--- config.mk ---
export PLATFORM = ihp-sg13g2
export DESIGN_NAME = tl_updatefc_scheduler
export DESIGN_NICKNAME = d
export VERILOG_FILES = /design/src/rtl/tl_updatefc_scheduler.sv
export SDC_FILE = /design/constraint.sdc
export NUM_CORES = 1
export LEC_CHECK = 0
export BUFFER_PORTS_ARGS = -buffer_cell sg13g2_buf_2
export CAP_MARGIN = 20
export CORE_MARGIN = 22
export CORE_UTILIZATION = 53
export CTS_BUF_LIST = sg13g2_buf_4
export CTS_CLUSTER_SIZE = 6
export DETAILED_ROUTE_END_ITERATION = 10
export GPL_TIMING_DRIVEN = 0
export PLACE_DENSITY = 0.74
export SYNTH_ARGS = -nofsm -noshare
export SYNTH_HDL_FRONTEND = slang
export SYNTH_SLANG_ARGS = --single-unit
--- constraint.sdc ---
create_clock -name clk -period 3.2 [get_ports clk]
set_clock_uncertainty 0.05 [all_clocks]
set_input_delay 0.48 -clock clk [delete_from_list [all_inputs] [get_ports clk]]
set_output_delay 0.48 -clock clk [all_outputs]
set_load 0.01 [all_outputs]
--- src/rtl/tl_updatefc_scheduler.sv ---
// Rx credit-return scheduler: accumulates freed P/NP/CPL credits and issues round-robin UpdateFC requests.
// Optional build macro UPDATEFC_REFRESH_EN: timer expiry makes every type due, allowing zero-increment keep-alives.
module tl_updatefc_scheduler #(
    parameter int CNT_W        = 12,
    parameter int HDR_THRESH   = 4,
    parameter int DATA_THRESH  = 16,
    parameter int UPDATE_TIMER = 1024
) (
    input  logic             clk,
    input  logic             rst_n,
    input  logic             link_active_i,
    input  logic             p_hdr_rden_i,
    input  logic             p_data_rden_i,
    input  logic             np_hdr_rden_i,
    input  logic             cpl_hdr_rden_i,
    input  logic             cpl_data_rden_i,
    output logic             upd_valid_o,
    output logic [1:0]       upd_type_o,
    output logic [CNT_W-1:0] upd_hdr_o,
    output logic [CNT_W-1:0] upd_data_o,
    input  logic             upd_ready_i,
    output logic [2:0]       pending_o
);

    localparam int TW = (UPDATE_TIMER > 1) ? $clog2(UPDATE_TIMER) : 1;
    localparam logic [TW-1:0]    TIMER_LAST = TW'(UPDATE_TIMER - 1);
    localparam logic [CNT_W-1:0] HDR_TH     = CNT_W'(HDR_THRESH);
    localparam logic [CNT_W-1:0] DATA_TH    = CNT_W'(DATA_THRESH);
    localparam logic [1:0] T_P   = 2'd0;
    localparam logic [1:0] T_NP  = 2'd1;
    localparam logic [1:0] T_CPL = 2'd2;

    typedef enum logic {ST_IDLE, ST_SEND} state_t;

    state_t            state_q, state_d;
    logic [CNT_W-1:0]  hd_p_q, hd_p_d, hd_np_q, hd_np_d, hd_cpl_q, hd_cpl_d;
    logic [CNT_W-1:0]  dd_p_q, dd_p_d, dd_cpl_q, dd_cpl_d;
    logic [TW-1:0]     timer_q, timer_d;
    logic [2:0]        due_q, due_d;
    logic [1:0]        rr_q, rr_d;
    logic              upd_valid_q, upd_valid_d;
    logic [1:0]        upd_type_q, upd_type_d;
    logic [CNT_W-1:0]  upd_hdr_q, upd_hdr_d;
    logic [CNT_W-1:0]  upd_data_q, upd_data_d;

    logic              hs;
    logic              expire;
    logic [2:0]        pending;
    logic [2:0]        sent_mask;
    logic [2:0]        nonzero;
    logic [2:0]        due_set;
    logic              grant_found;
    logic [1:0]        grant_type;
    logic [CNT_W-1:0]  sent_hd_p, sent_hd_np, sent_hd_cpl, sent_dd_p, sent_dd_cpl;

    // The subtracted payload was latched from this counter, so old + inc - sent never underflows.
    function automatic logic [CNT_W-1:0] next_cnt(input logic [CNT_W-1:0] old_v,
                                                  input logic [1:0]       inc_v,
                                                  input logic [CNT_W-1:0] sent_v);
        logic [CNT_W+1:0] sum;
        sum = {2'b00, old_v} + {{CNT_W{1'b0}}, inc_v} - {2'b00, sent_v};
        if (sum > {2'b00, {CNT_W{1'b1}}}) begin
            return {CNT_W{1'b1}};
        end
        return sum[CNT_W-1:0];
    endfunction

    always_comb begin
        pending[0] = (hd_p_q >= HDR_TH) | (dd_p_q >= DATA_TH) | due_q[0];
        pending[1] = (hd_np_q >= HDR_TH) | due_q[1];
        pending[2] = (hd_cpl_q >= HDR_TH) | (dd_cpl_q >= DATA_TH) | due_q[2];
    end

    always_comb begin
        grant_found = 1'b0;
        grant_type  = T_P;
        for (int i = 0; i < 3; i++) begin
            int idx;
            idx = int'(rr_q) + i;
            if (idx >= 3) idx = idx - 3;
            if (!grant_found && pending[idx]) begin
                grant_found = 1'b1;
                grant_type  = 2'(idx);
            end
        end
    end

    always_comb begin
        hs        = upd_valid_q & upd_ready_i;
        sent_mask = 3'b000;
        if (hs) sent_mask[upd_type_q] = 1'b1;

        sent_hd_p   = sent_mask[0] ? upd_hdr_q  : '0;
        sent_dd_p   = sent_mask[0] ? upd_data_q : '0;
        sent_hd_np  = sent_mask[1] ? upd_hdr_q  : '0;
        sent_hd_cpl = sent_mask[2] ? upd_hdr_q  : '0;
        sent_dd_cpl = sent_mask[2] ? upd_data_q : '0;

        hd_p_d   = next_cnt(hd_p_q,   {1'b0, p_hdr_rden_i},    sent_hd_p);
        dd_p_d   = next_cnt(dd_p_q,   {p_data_rden_i, 1'b0},   sent_dd_p);
        hd_np_d  = next_cnt(hd_np_q,  {1'b0, np_hdr_rden_i},   sent_hd_np);
        hd_cpl_d = next_cnt(hd_cpl_q, {1'b0, cpl_hdr_rden_i},  sent_hd_cpl);
        dd_cpl_d = next_cnt(dd_cpl_q, {cpl_data_rden_i, 1'b0}, sent_dd_cpl);

        expire  = (timer_q == TIMER_LAST);
        timer_d = expire ? '0 : timer_q + 1'b1;

        // Judge "nonzero" on the post-update value so a type sent this cycle is not re-armed empty.
        nonzero[0] = (hd_p_d != '0) | (dd_p_d != '0);
        nonzero[1] = (hd_np_d != '0);
        nonzero[2] = (hd_cpl_d != '0) | (dd_cpl_d != '0);
`ifdef UPDATEFC_REFRESH_EN
        due_set = expire ? 3'b111 : 3'b000;
`else
        due_set = expire ? nonzero : 3'b000;
`endif
        due_d = (due_q & ~sent_mask) | due_set;

        state_d     = state_q;
        rr_d        = rr_q;
        upd_valid_d = upd_valid_q;
        upd_type_d  = upd_type_q;
        upd_hdr_d   = upd_hdr_q;
        upd_data_d  = upd_data_q;

        case (state_q)
            ST_IDLE: begin
                if (grant_found) begin
                    state_d     = ST_SEND;
                    upd_valid_d = 1'b1;
                    upd_type_d  = grant_type;
                    case (grant_type)
                        T_P: begin
                            upd_hdr_d  = hd_p_q;
                            upd_data_d = dd_p_q;
                        end
                        T_NP: begin
                            upd_hdr_d  = hd_np_q;
                            upd_data_d = '0;
                        end
                        default: begin
                            upd_hdr_d  = hd_cpl_q;
                            upd_data_d = dd_cpl_q;
                        end
                    endcase
                end
            end
            ST_SEND: begin
                if (hs) begin
                    state_d     = ST_IDLE;
                    upd_valid_d = 1'b0;
                    rr_d        = (upd_type_q == T_CPL) ? T_P : upd_type_q + 2'd1;
                end
            end
            default: begin
                state_d     = ST_IDLE;
                upd_valid_d = 1'b0;
            end
        endcase

        // Link down discards everything in flight; only the arbitration pointer survives.
        if (!link_active_i) begin
            hd_p_d      = '0;
            dd_p_d      = '0;
            hd_np_d     = '0;
            hd_cpl_d    = '0;
            dd_cpl_d    = '0;
            timer_d     = '0;
            due_d       = '0;
            state_d     = ST_IDLE;
            upd_valid_d = 1'b0;
            upd_type_d  = '0;
            upd_hdr_d   = '0;
            upd_data_d  = '0;
        end
    end

    always_ff @(posedge clk) begin
        if (!rst_n) begin
            state_q     <= ST_IDLE;
            hd_p_q      <= '0;
            dd_p_q      <= '0;
            hd_np_q     <= '0;
            hd_cpl_q    <= '0;
            dd_cpl_q    <= '0;
            timer_q     <= '0;
            due_q       <= '0;
            rr_q        <= T_P;
            upd_valid_q <= 1'b0;
            upd_type_q  <= '0;
            upd_hdr_q   <= '0;
            upd_data_q  <= '0;
        end else begin
            state_q     <= state_d;
            hd_p_q      <= hd_p_d;
            dd_p_q      <= dd_p_d;
            hd_np_q     <= hd_np_d;
            hd_cpl_q    <= hd_cpl_d;
            dd_cpl_q    <= dd_cpl_d;
            timer_q     <= timer_d;
            due_q       <= due_d;
            rr_q        <= rr_d;
            upd_valid_q <= upd_valid_d;
            upd_type_q  <= upd_type_d;
            upd_hdr_q   <= upd_hdr_d;
            upd_data_q  <= upd_data_d;
        end
    end

    assign upd_valid_o = upd_valid_q;
    assign upd_type_o  = upd_type_q;
    assign upd_hdr_o   = upd_hdr_q;
    assign upd_data_o  = upd_data_q;
    assign pending_o   = pending;

endmodule
==> results of run 1 <==
-- cell usage after synthesis, drive strengths merged --
| cell | n | area share (%) |
|---|---|---|
| nor2b | 57 | 2.4 |
| a21oi | 190 | 8.3 |
| inv | 70 | 1.8 |
| a22oi | 36 | 1.8 |
| nor4 | 46 | 2.4 |
| nand2 | 156 | 5.3 |
| tiehi | 1 | 0.034 |
| or4 | 5 | 0.34 |
| or3 | 15 | 0.88 |
| nand4 | 28 | 1.4 |
| xnor2 | 89 | 6.0 |
| o21ai | 143 | 6.0 |
| nand2b | 49 | 2.1 |
| nand3b | 17 | 1.0 |
| a21o | 28 | 1.6 |
| and2 | 36 | 1.5 |
| mux2 | 12 | 1.0 |
| buf | 250 | 11 |
| and3 | 15 | 0.88 |
| nor3 | 73 | 3.1 |
| a221oi | 78 | 5.2 |
| nor2 | 163 | 5.5 |
| dfrbpq | 103 | 23 |
| nand3 | 69 | 2.9 |
| and4 | 20 | 1.3 |
| xor2 | 32 | 2.2 |
| or2 | 24 | 1.0 |
-- what timing repair did --
action | in CTS | in global routing
setup buffers | 5 | 18
resized for setup | 39 | 34
endpoints found under the setup margin | 61 | 70
pin swaps | 6 | 23
-- kinds of logic after synthesis --
logic type / after synthesis / share of synthesized area, %
other cells: 1 / 0.0336
mux: 12 / 1.01
compound gates: 475 / 23.0
simple gates: 773 / 32.0
flops: 103 / 23.4
buf+inv: 320 / 12.4
xor+xnor: 121 / 8.13
-- through the flow --
stage	area [sq um]	power (W)	hold slack [ns]	setup WS (ns)
after detailed placement	23400	0.00800	0.268	-0.974
after global routing	24200	0.00948	0.236	-0.0178
after floorplan	22300	0.00640	0.238	0.520
after global placement	22600	0.00769	0.260	-0.151
after CTS	23900	0.00863	0.253	0.00696
final	24200	0.00891	0.285	0.130
-- registers in the layout, indices dropped and copies added (netlist names) --
| register | count |
|---|---|
| dd_p_q | 12 |
| upd_hdr_o | 12 |
| timer_q | 10 |
| hd_np_q | 12 |
| state_q | 1 |
| rr_q | 2 |
| upd_valid_o | 1 |
| upd_type_o | 2 |
| due_q | 3 |
| hd_p_q | 12 |
| hd_cpl_q | 12 |
| dd_cpl_q | 12 |
| upd_data_o | 12 |
-- worst paths after layout --
kind                     end  slack [ns]  cells past startpoint
setup / recovery    due_q[0]        0.13                     21
hold / removal       rr_q[1]        0.28                      2
setup reg to reg    due_q[0]        0.13                     21
hold reg to reg   timer_q[1]        0.29                      2
-- layout make-up --
cell class                 count  area [sq um]
buffer                       250          2330
clock buffer                  17           247
multi-input combinational   1381         14000
sequential                   103          5050
inverter                      70           383
tie                          103           748
clock inverter                 9          49.0
fill                        2390         16200
timing repair buffer         163          1430
-- routing by layer --
| metal | part of all wire, % | routed length [um] | GRT usage [%] | vias up |
|---|---|---|---|---|
| Metal1 | - | - | - | 6805 |
| Metal4 | 12 | 7760 | 1.97 | 50 |
| Metal3 | 42 | 26300 | 19.7 | 1027 |
| Metal5 | 0.60 | 373 | 0 | - |
| Metal2 | 45 | 28100 | 32.9 | 6596 |
-- power groups by stage --
| stage | clock (W) | combinational [W] | sequential, W |
|---|---|---|---|
| floorplan | 0 | 0.00416 | 0.00224 |
| global placement | 0 | 0.00544 | 0.00225 |
| detailed placement | 0 | 0.00574 | 0.00226 |
| CTS | 0.000560 | 0.00585 | 0.00222 |
| global route | 0.000607 | 0.00663 | 0.00224 |
| finish | 0.000540 | 0.00615 | 0.00223 |
==> flow_summary.ini, run 1 <==
[outcome]
outcome = complete, but fails checks
violations = max-fanout violations

[sta]
final.min_clock_period_ns = 3.07
drv_fanout = 1
grt_setup_unrepaired = true
max_slew.worst_pin.slew_ns = 0.474
setup_tns_ns = 0
setup_violations = 0
slew_headroom_pct = 81.1
finalHoldViolations = 0
min_period_over_period_pct = 95.9
timing.fmax_mhz = 326
final_max_slew_viol_count = 0

[route]
drt_iter0_drc = 1424
wl_per_cell_um = 29.8
vias = 14500
route.detailed.drc = 0
wirelength_um = 62500
ant_nets = 0
viasPerCell = 6.91
drtPass1Iterations = 5

[critical_path]
startpoint = upd_type_o[0]
max_stage_delay_ns = 0.20
critPathBufInv = 10
worstPathRequired_ns = 3.34
slowest_stage = dfrbpq_1
startpoint_type = flop
path_cells = buf_8 -> nand2b_2 -> buf_4 -> buf_4 -> nor2_2 -> buf_8 -> buf_4 -> buf_4 -> buf_2 -> buf_4 -> buf_4 -> buf_8 -> nand4_1 -> nand2b_1 -> nand3_1 -> nor4_2 -> nand4_1 -> nor4_2 -> nand4_1 -> nor4_2 -> a221oi_1
critPathTopFamily = simple AND/OR/NAND/NOR gates
crit_type = flop to flop
critPathArrivalTime_ns = 3.21
end_kind = flop
rr_startpoint = upd_type_o[0]
worst_path_most_repeated_cell = buf_4
critPathMaxFanout = 8

[min_path]
hold_path_class = input port to flop
min_from = rst_n

[place]
dp_cells = 2047
io_buffers = 33
gp_congestion = 0.544
dp.final_hpwl_um = 50900

[yosys]
synthDistinctLibCells = 37
syn_inst = 1805
ys_seq_area_share_pct = 23.4
synth-warning-count = 1
postSynthAreaPerCell_sq_um = 12.0
syn-cell-area_sq_um = 21600
yosys_register_bits = 103

[pwr]
swShare_pct = 46.0
sequentialPowerShare_pct = 25.0
ir_drop_mv = 7.97
intPower_w = 0.00481
pwr-share-comb_pct = 69.0
p_sw_w = 0.00410
p_per_area_nw_per_um2 = 368
p_leak_nw = 1090
power.share.clock_pct = 6.1

[clock_network]
cts.clk_slew.worst_paths_ns = 0.06
cts_made_buffers = 17
cts-htree-levels = 4
cts_sinks = 103
clk_latency_ns = 0.32
cts_tree = done
cts_max_path_buffers = 2
ctsHoldBuffers = 0
cts.root.buffer_cell = buf_4

[die]
start_util_pct = 53.5
ios = 39
die_h_um = 246
die_x_um = 246
dieArea_sq_um = 60500
row_count = 53
tap_cells = 0
core_area_sq_um = 40400

[cells_and_area]
mostFrequentLayoutCells = buf_1 (274), a21oi_1 (172), nor2_1 (161)
final_common_cell = buf_1
fin_cells = 2096
syn_to_final_growth_pct = 12.1
final_core_util_pct = 60.0
antenna_cells = 0
drive_gt1_share_pct = 9.30
nNetsFinal = 2098

[grt]
antenna_found_initial = 0
grt_overflow = 0
grt_max_degree = 17
grt_pass1_vias = 13000
grtUsageTotal_pct = 13.2
grt_pass1_wl_um = 92800

[run]
cap_violations = 0
Note: power is estimated with default switching activity, not from simulation.
==> inputs of run 2 (changes only) <==
- ABC_AREA: default -> 1
- PLACE_DENSITY: 0.74 -> 0.76
- SLEW_MARGIN: default -> 10
==> flow_summary.ini, run 2 <==
[sta]
min_period_over_period_pct = 91.3
drv_fanout = 1
final.min_clock_period_ns = 2.92
grt_setup_unrepaired = false
finalHoldViolations = 0
timing.fmax_mhz = 342
max_slew.worst_pin.slew_ns = 0.358
final_max_slew_viol_count = 0
slew_headroom_pct = 85.7
setup_violations = 0

[clock_network]
clk_latency_ns = 0.32
cts_made_buffers = 17
cts_max_path_buffers = 2
cts.root.buffer_cell = buf_4
cts_tree = done
cts-htree-levels = 4
cts_sinks = 103
cts.clk_slew.worst_paths_ns = 0.05

[critical_path]
crit_type = flop to flop
critPathMaxFanout = 8
critPathArrivalTime_ns = 3.06
worstPathRequired_ns = 3.34
startpoint_type = flop
rr_startpoint = upd_valid_o
end_kind = flop
startpoint = upd_valid_o

[yosys]
synth_ff_type = dfrbpq_1
ys_top_cells_by_count = nand2_1 (268), dfrbpq_1 (103), inv_1 (103)
ys_top_cells_by_area = dfrbpq_1 (36%), nand2_1 (14%), xnor2_1 (9.2%)
yosysTopAreaCellShare_pct = 36.4
syn_inst = 1085
yosysMostFrequentCell = nand2_1
postSynthAreaPerCell_sq_um = 12.8
synth-warning-count = 1
yosys_register_bits = 103
synthDistinctLibCells = 29
synth_top_area_cell = dfrbpq_1
ys_seq_area_share_pct = 36.4
syn-cell-area_sq_um = 13900

[place]
gp_congestion = 0.503
dp.final_hpwl_um = 24100
dp_cells = 1255
io_buffers = 38

[route]
route.detailed.drc = 0
drtPass1Iterations = 4
wl_per_cell_um = 22.6
wirelength_um = 29000
vias = 7089
viasPerCell = 5.53
ant_nets = 0
drt_iter0_drc = 371

[die]
die_h_um = 206
dieArea_sq_um = 42400
row_count = 42
start_util_pct = 54.2
core_area_sq_um = 25600
tap_cells = 0
ios = 39
die_x_um = 206

[grt]
antenna_found_initial = 0
grtUsageTotal_pct = 9.35
grt_max_degree = 17
grt_pass1_wl_um = 45000
grt_overflow = 0
grt_pass1_vias = 7126

[cells_and_area]
drive_gt1_share_pct = 9.76
syn_to_final_growth_pct = 11.6
nNetsFinal = 1283
antenna_cells = 0
final_common_cell = nand2_1
fin_cells = 1281
mostFrequentLayoutCells = nand2_1 (268), inv_1 (112), dfrbpq_1 (103), tiehi (103), a21oi_1 (99)
final_core_util_pct = 60.5

[run]
cap_violations = 0

[pwr]
p_total_w = 0.00642
p_leak_nw = 685
ir_drop_mv = 12.4
p_per_area_nw_per_um2 = 415

[min_path]
hold_path_class = flop to flop
min_from = timer_q[0]

[outcome]
outcome = complete, but fails checks
violations = max-fanout violations
## run 2: cell count changes in the layout (fill, tap and decap cells not counted), moves of 31 or more
cell	previous run	this run
buf_1	274	45
a21oi_1	172	99
nand2_1	154	268
nor3_1	70	15
inv_1	78	112
and2_1	35	4
a221oi_1	78	19
a22oi_1	36	5
o21ai_1	143	27
buf_4	55	20
nand2_2	2	38
nor2_1	161	89
## run 2: cell type report
class	count	area, sq um
Tie cell	103	748
Buffer	36	348
Multi-Input combinational cell	840	7900
Fill cell	1462	10100
Sequential cell	103	5050
Clock inverter	9	49.0
Timing Repair Buffer	68	573
Inverter	105	575
Clock buffer	17	247
## run 2: per-layer routing
metal   vias to the layer above  global-route usage (%)  routed length [um]
Metal5                        -                       0                  49
Metal2                     3045                    22.4               14300
Metal4                        6                   0.336                1530
Metal3                      205                    15.5               13100
Metal1                     3833                       -                   -
## run 2: metrics by stage
| step | cell area [sq um] | hold WS (ns) | setup TNS, ns | setup slack [ns] |
|---|---|---|---|---|
| floorplan | 14600 | 0.196 | 0 | 0.832 |
| global placement | 15000 | 0.209 | 0 | 0.354 |
| detailed placement | 15200 | 0.210 | -4.01 | -0.244 |
| CTS | 15500 | 0.225 | 0 | 0.0629 |
| global route | 15500 | 0.247 | 0 | 0.0174 |
| finish | 15500 | 0.224 | 0 | 0.279 |
## run 2: path summary, 6_finish.rpt
check | to | slack, ns | cells past startpoint
setup / recovery | hd_p_q[10] | 0.28 | 24
hold / removal | timer_q[0] | 0.22 | 1
setup reg to reg | hd_p_q[10] | 0.28 | 24
hold reg to reg | timer_q[0] | 0.22 | 1
## run 2: worst max-delay path, stage by stage, from the launching register on
cell and delay, ns:
dfrbpq_1 0.21, nand2_2 0.15, nor2_2 0.15, buf_8 0.11, buf_2 0.14, buf_4 0.13
buf_1 0.17, buf_2 0.14, buf_2 0.13, nand2_1 0.11, xnor2_1 0.15, nand2b_1 0.11
nand2_1 0.07, inv_1 0.06, nand4_1 0.15, nand2_1 0.07, nand2_2 0.06, nand2_1 0.06
nand2_1 0.07, nand2_1 0.06, nand2_1 0.06, inv_2 0.06, buf_4 0.11, buf_2 0.13
a21oi_1 0.09
## run 2: kinds of logic after synthesis
logic type	count (synthesis)	synth area share, %
other	1	0.0523
AOI/OAI and AO/OA	152	10.8
xor gates and xnor gates	125	13.1
buffers and inverters	141	6.66
DFF	103	36.4
and+or+nand+nor	563	33.0
## run 2: where the power goes
part / switching, W / internal (W)
sequential: 0.000257 / 0.00219
combinational: 0.00210 / 0.00137
clock: 0.000305 / 0.000203
## run 2: timing repair
action | in CTS | in global routing
hold buffers | 0 | 0
setup buffers | 0 | 0
resized for setup | 0 | 6
setup endpoints to repair | 0 | 36
==> inputs of run 3 (changes only) <==
- CTS_BUF_LIST: sg13g2_buf_4 -> default
==> flow_summary.ini, run 3 (synthesized netlist as in run 2, its figures left out) <==
[sta]
whs_ns = 0.218
setup_violations = 0
min_period_over_period_pct = 91.5
drv_fanout = 1
finalHoldViolations = 0
slew_headroom_pct = 86.5
final.min_clock_period_ns = 2.93
setup_tns_ns = 0
max_slew.worst_pin.slew_ns = 0.339
grt_setup_unrepaired = false
final_max_slew_viol_count = 0
setup_ws_ns = 0.273
timing.fmax_mhz = 342

[clock_network]
postCtsResizedCells = 0
cts_max_path_buffers = 2
cts_made_buffers = 17
cts-htree-levels = 4
cts_setup_buffers = 0
cts.root.buffer_cell = buf_8
ctsHoldBuffers = 0
cts_tree = done
cts.clk_slew.worst_paths_ns = 0.03
clk_latency_ns = 0.30
cts_sinks = 103

[place]
pre_cts_ws_ns = -0.244
dp_cells = 1255
dp.final_hpwl_um = 24100
io_buffers = 38
gp_congestion = 0.503

[critical_path]
critPathMaxFanout = 8
crit_type = input port to flop
startpoint_type = input port
worstPathRequired_ns = 3.32
end_kind = flop
critPathArrivalTime_ns = 3.05

[die]
die_x_um = 206
ios = 39
start_util_pct = 54.2
row_count = 42
core_area_sq_um = 25600
dieArea_sq_um = 42400
tap_cells = 0
die_h_um = 206

[cells_and_area]
syn_to_final_growth_pct = 15.2
drive_gt1_share_pct = 9.76
mostFrequentLayoutCells = nand2_1 (268), inv_1 (112), dfrbpq_1 (103), tiehi (103), a21oi_1 (99)
fin_cells = 1281
nNetsFinal = 1283
antenna_cells = 0
final_common_cell = nand2_1

[route]
route.detailed.drc = 0
viasPerCell = 5.54
ant_nets = 0
wl_per_cell_um = 22.8
vias = 7095
drtPass1Iterations = 5
wirelength_um = 29200
drt_iter0_drc = 354

[pwr]
p_leak_nw = 669
ir_drop_mv = 12.2
p_per_area_nw_per_um2 = 444

[grt]
grtUsageTotal_pct = 9.41
grt_pass1_vias = 7136
grt_max_degree = 17
grt_pass1_wl_um = 45200
antenna_found_initial = 0
grt_overflow = 0

[min_path]
hold_path_class = flop to flop

[outcome]
outcome = complete, but fails checks
violations = max-fanout violations

[run]
cap_violations = 0
==> run 3: changes by cell type in the layout (fill, tap and decap cells not counted) <==
| cell | change |
|---|---|
| buf_4 | -17 |
| buf_8 | +1 |
| buf_16 | +16 |
==> run 3: metrics by stage <==
stage	area [sq um]	utilization [%]	total power [W]
6_report	16000	62.4	0.00710
5_1_grt	16000	62.4	0.00759
3_5_place_dp	15200	59.3	0.00591
2_1_floorplan	14600	-	0.00509
3_3_place_gp	15000	58.4	0.00579
4_1_cts	16000	62.4	0.00710
==> run 3: path summary, 6_finish.rpt <==
path          startpoint  slack (ns)  depth (start not counted)          to
max reg2reg  upd_valid_o        0.29                         24  hd_p_q[10]
min           timer_q[0]        0.22                          1  timer_q[0]
min reg2reg   timer_q[0]        0.22                          1  timer_q[0]
max          upd_ready_i        0.27                         25  hd_p_q[10]
==> run 3: final cells by class <==
type	count	area, sq um
buffer	36	348
clock buffer	17	749
clock inverter	9	49.0
fill	1425	9620
inverter	105	575
multi-input combinational	840	7900
sequential	103	5050
tie	103	748
timing repair buffer	68	573
==> run 3: critical path: stages <==
cell,delay [ns]
buf_2,0.06
nand2_2,0.14
nor2_2,0.16
buf_8,0.11
buf_2,0.13
buf_4,0.13
buf_1,0.16
buf_2,0.14
buf_2,0.13
nand2_1,0.11
xnor2_1,0.15
nand2b_1,0.11
nand2_1,0.07
inv_1,0.06
nand4_1,0.15
nand2_1,0.07
nand2_2,0.06
nand2_1,0.06
nand2_1,0.07
nand2_1,0.06
nand2_1,0.06
inv_2,0.06
buf_4,0.11
buf_2,0.13
a21oi_1,0.09
==> run 3: per-layer routing <==
| layer | vias to the layer above | global-route usage, % | wire length [um] |
|---|---|---|---|
| Metal5 | - | 0 | 8 |
| Metal4 | 4 | 0.336 | 1450 |
| Metal3 | 195 | 15.6 | 13200 |
| Metal2 | 3061 | 22.5 | 14500 |
| Metal1 | 3835 | - | - |
==> run 3: power breakdown <==
part	total, W	internal [W]	switching (W)
Clock	0.00116	0.000758	0.000398
Sequential	0.00246	0.00220	0.000260
Combinational	0.00348	0.00137	0.00211
Total	0.00710	0.00433	0.00277
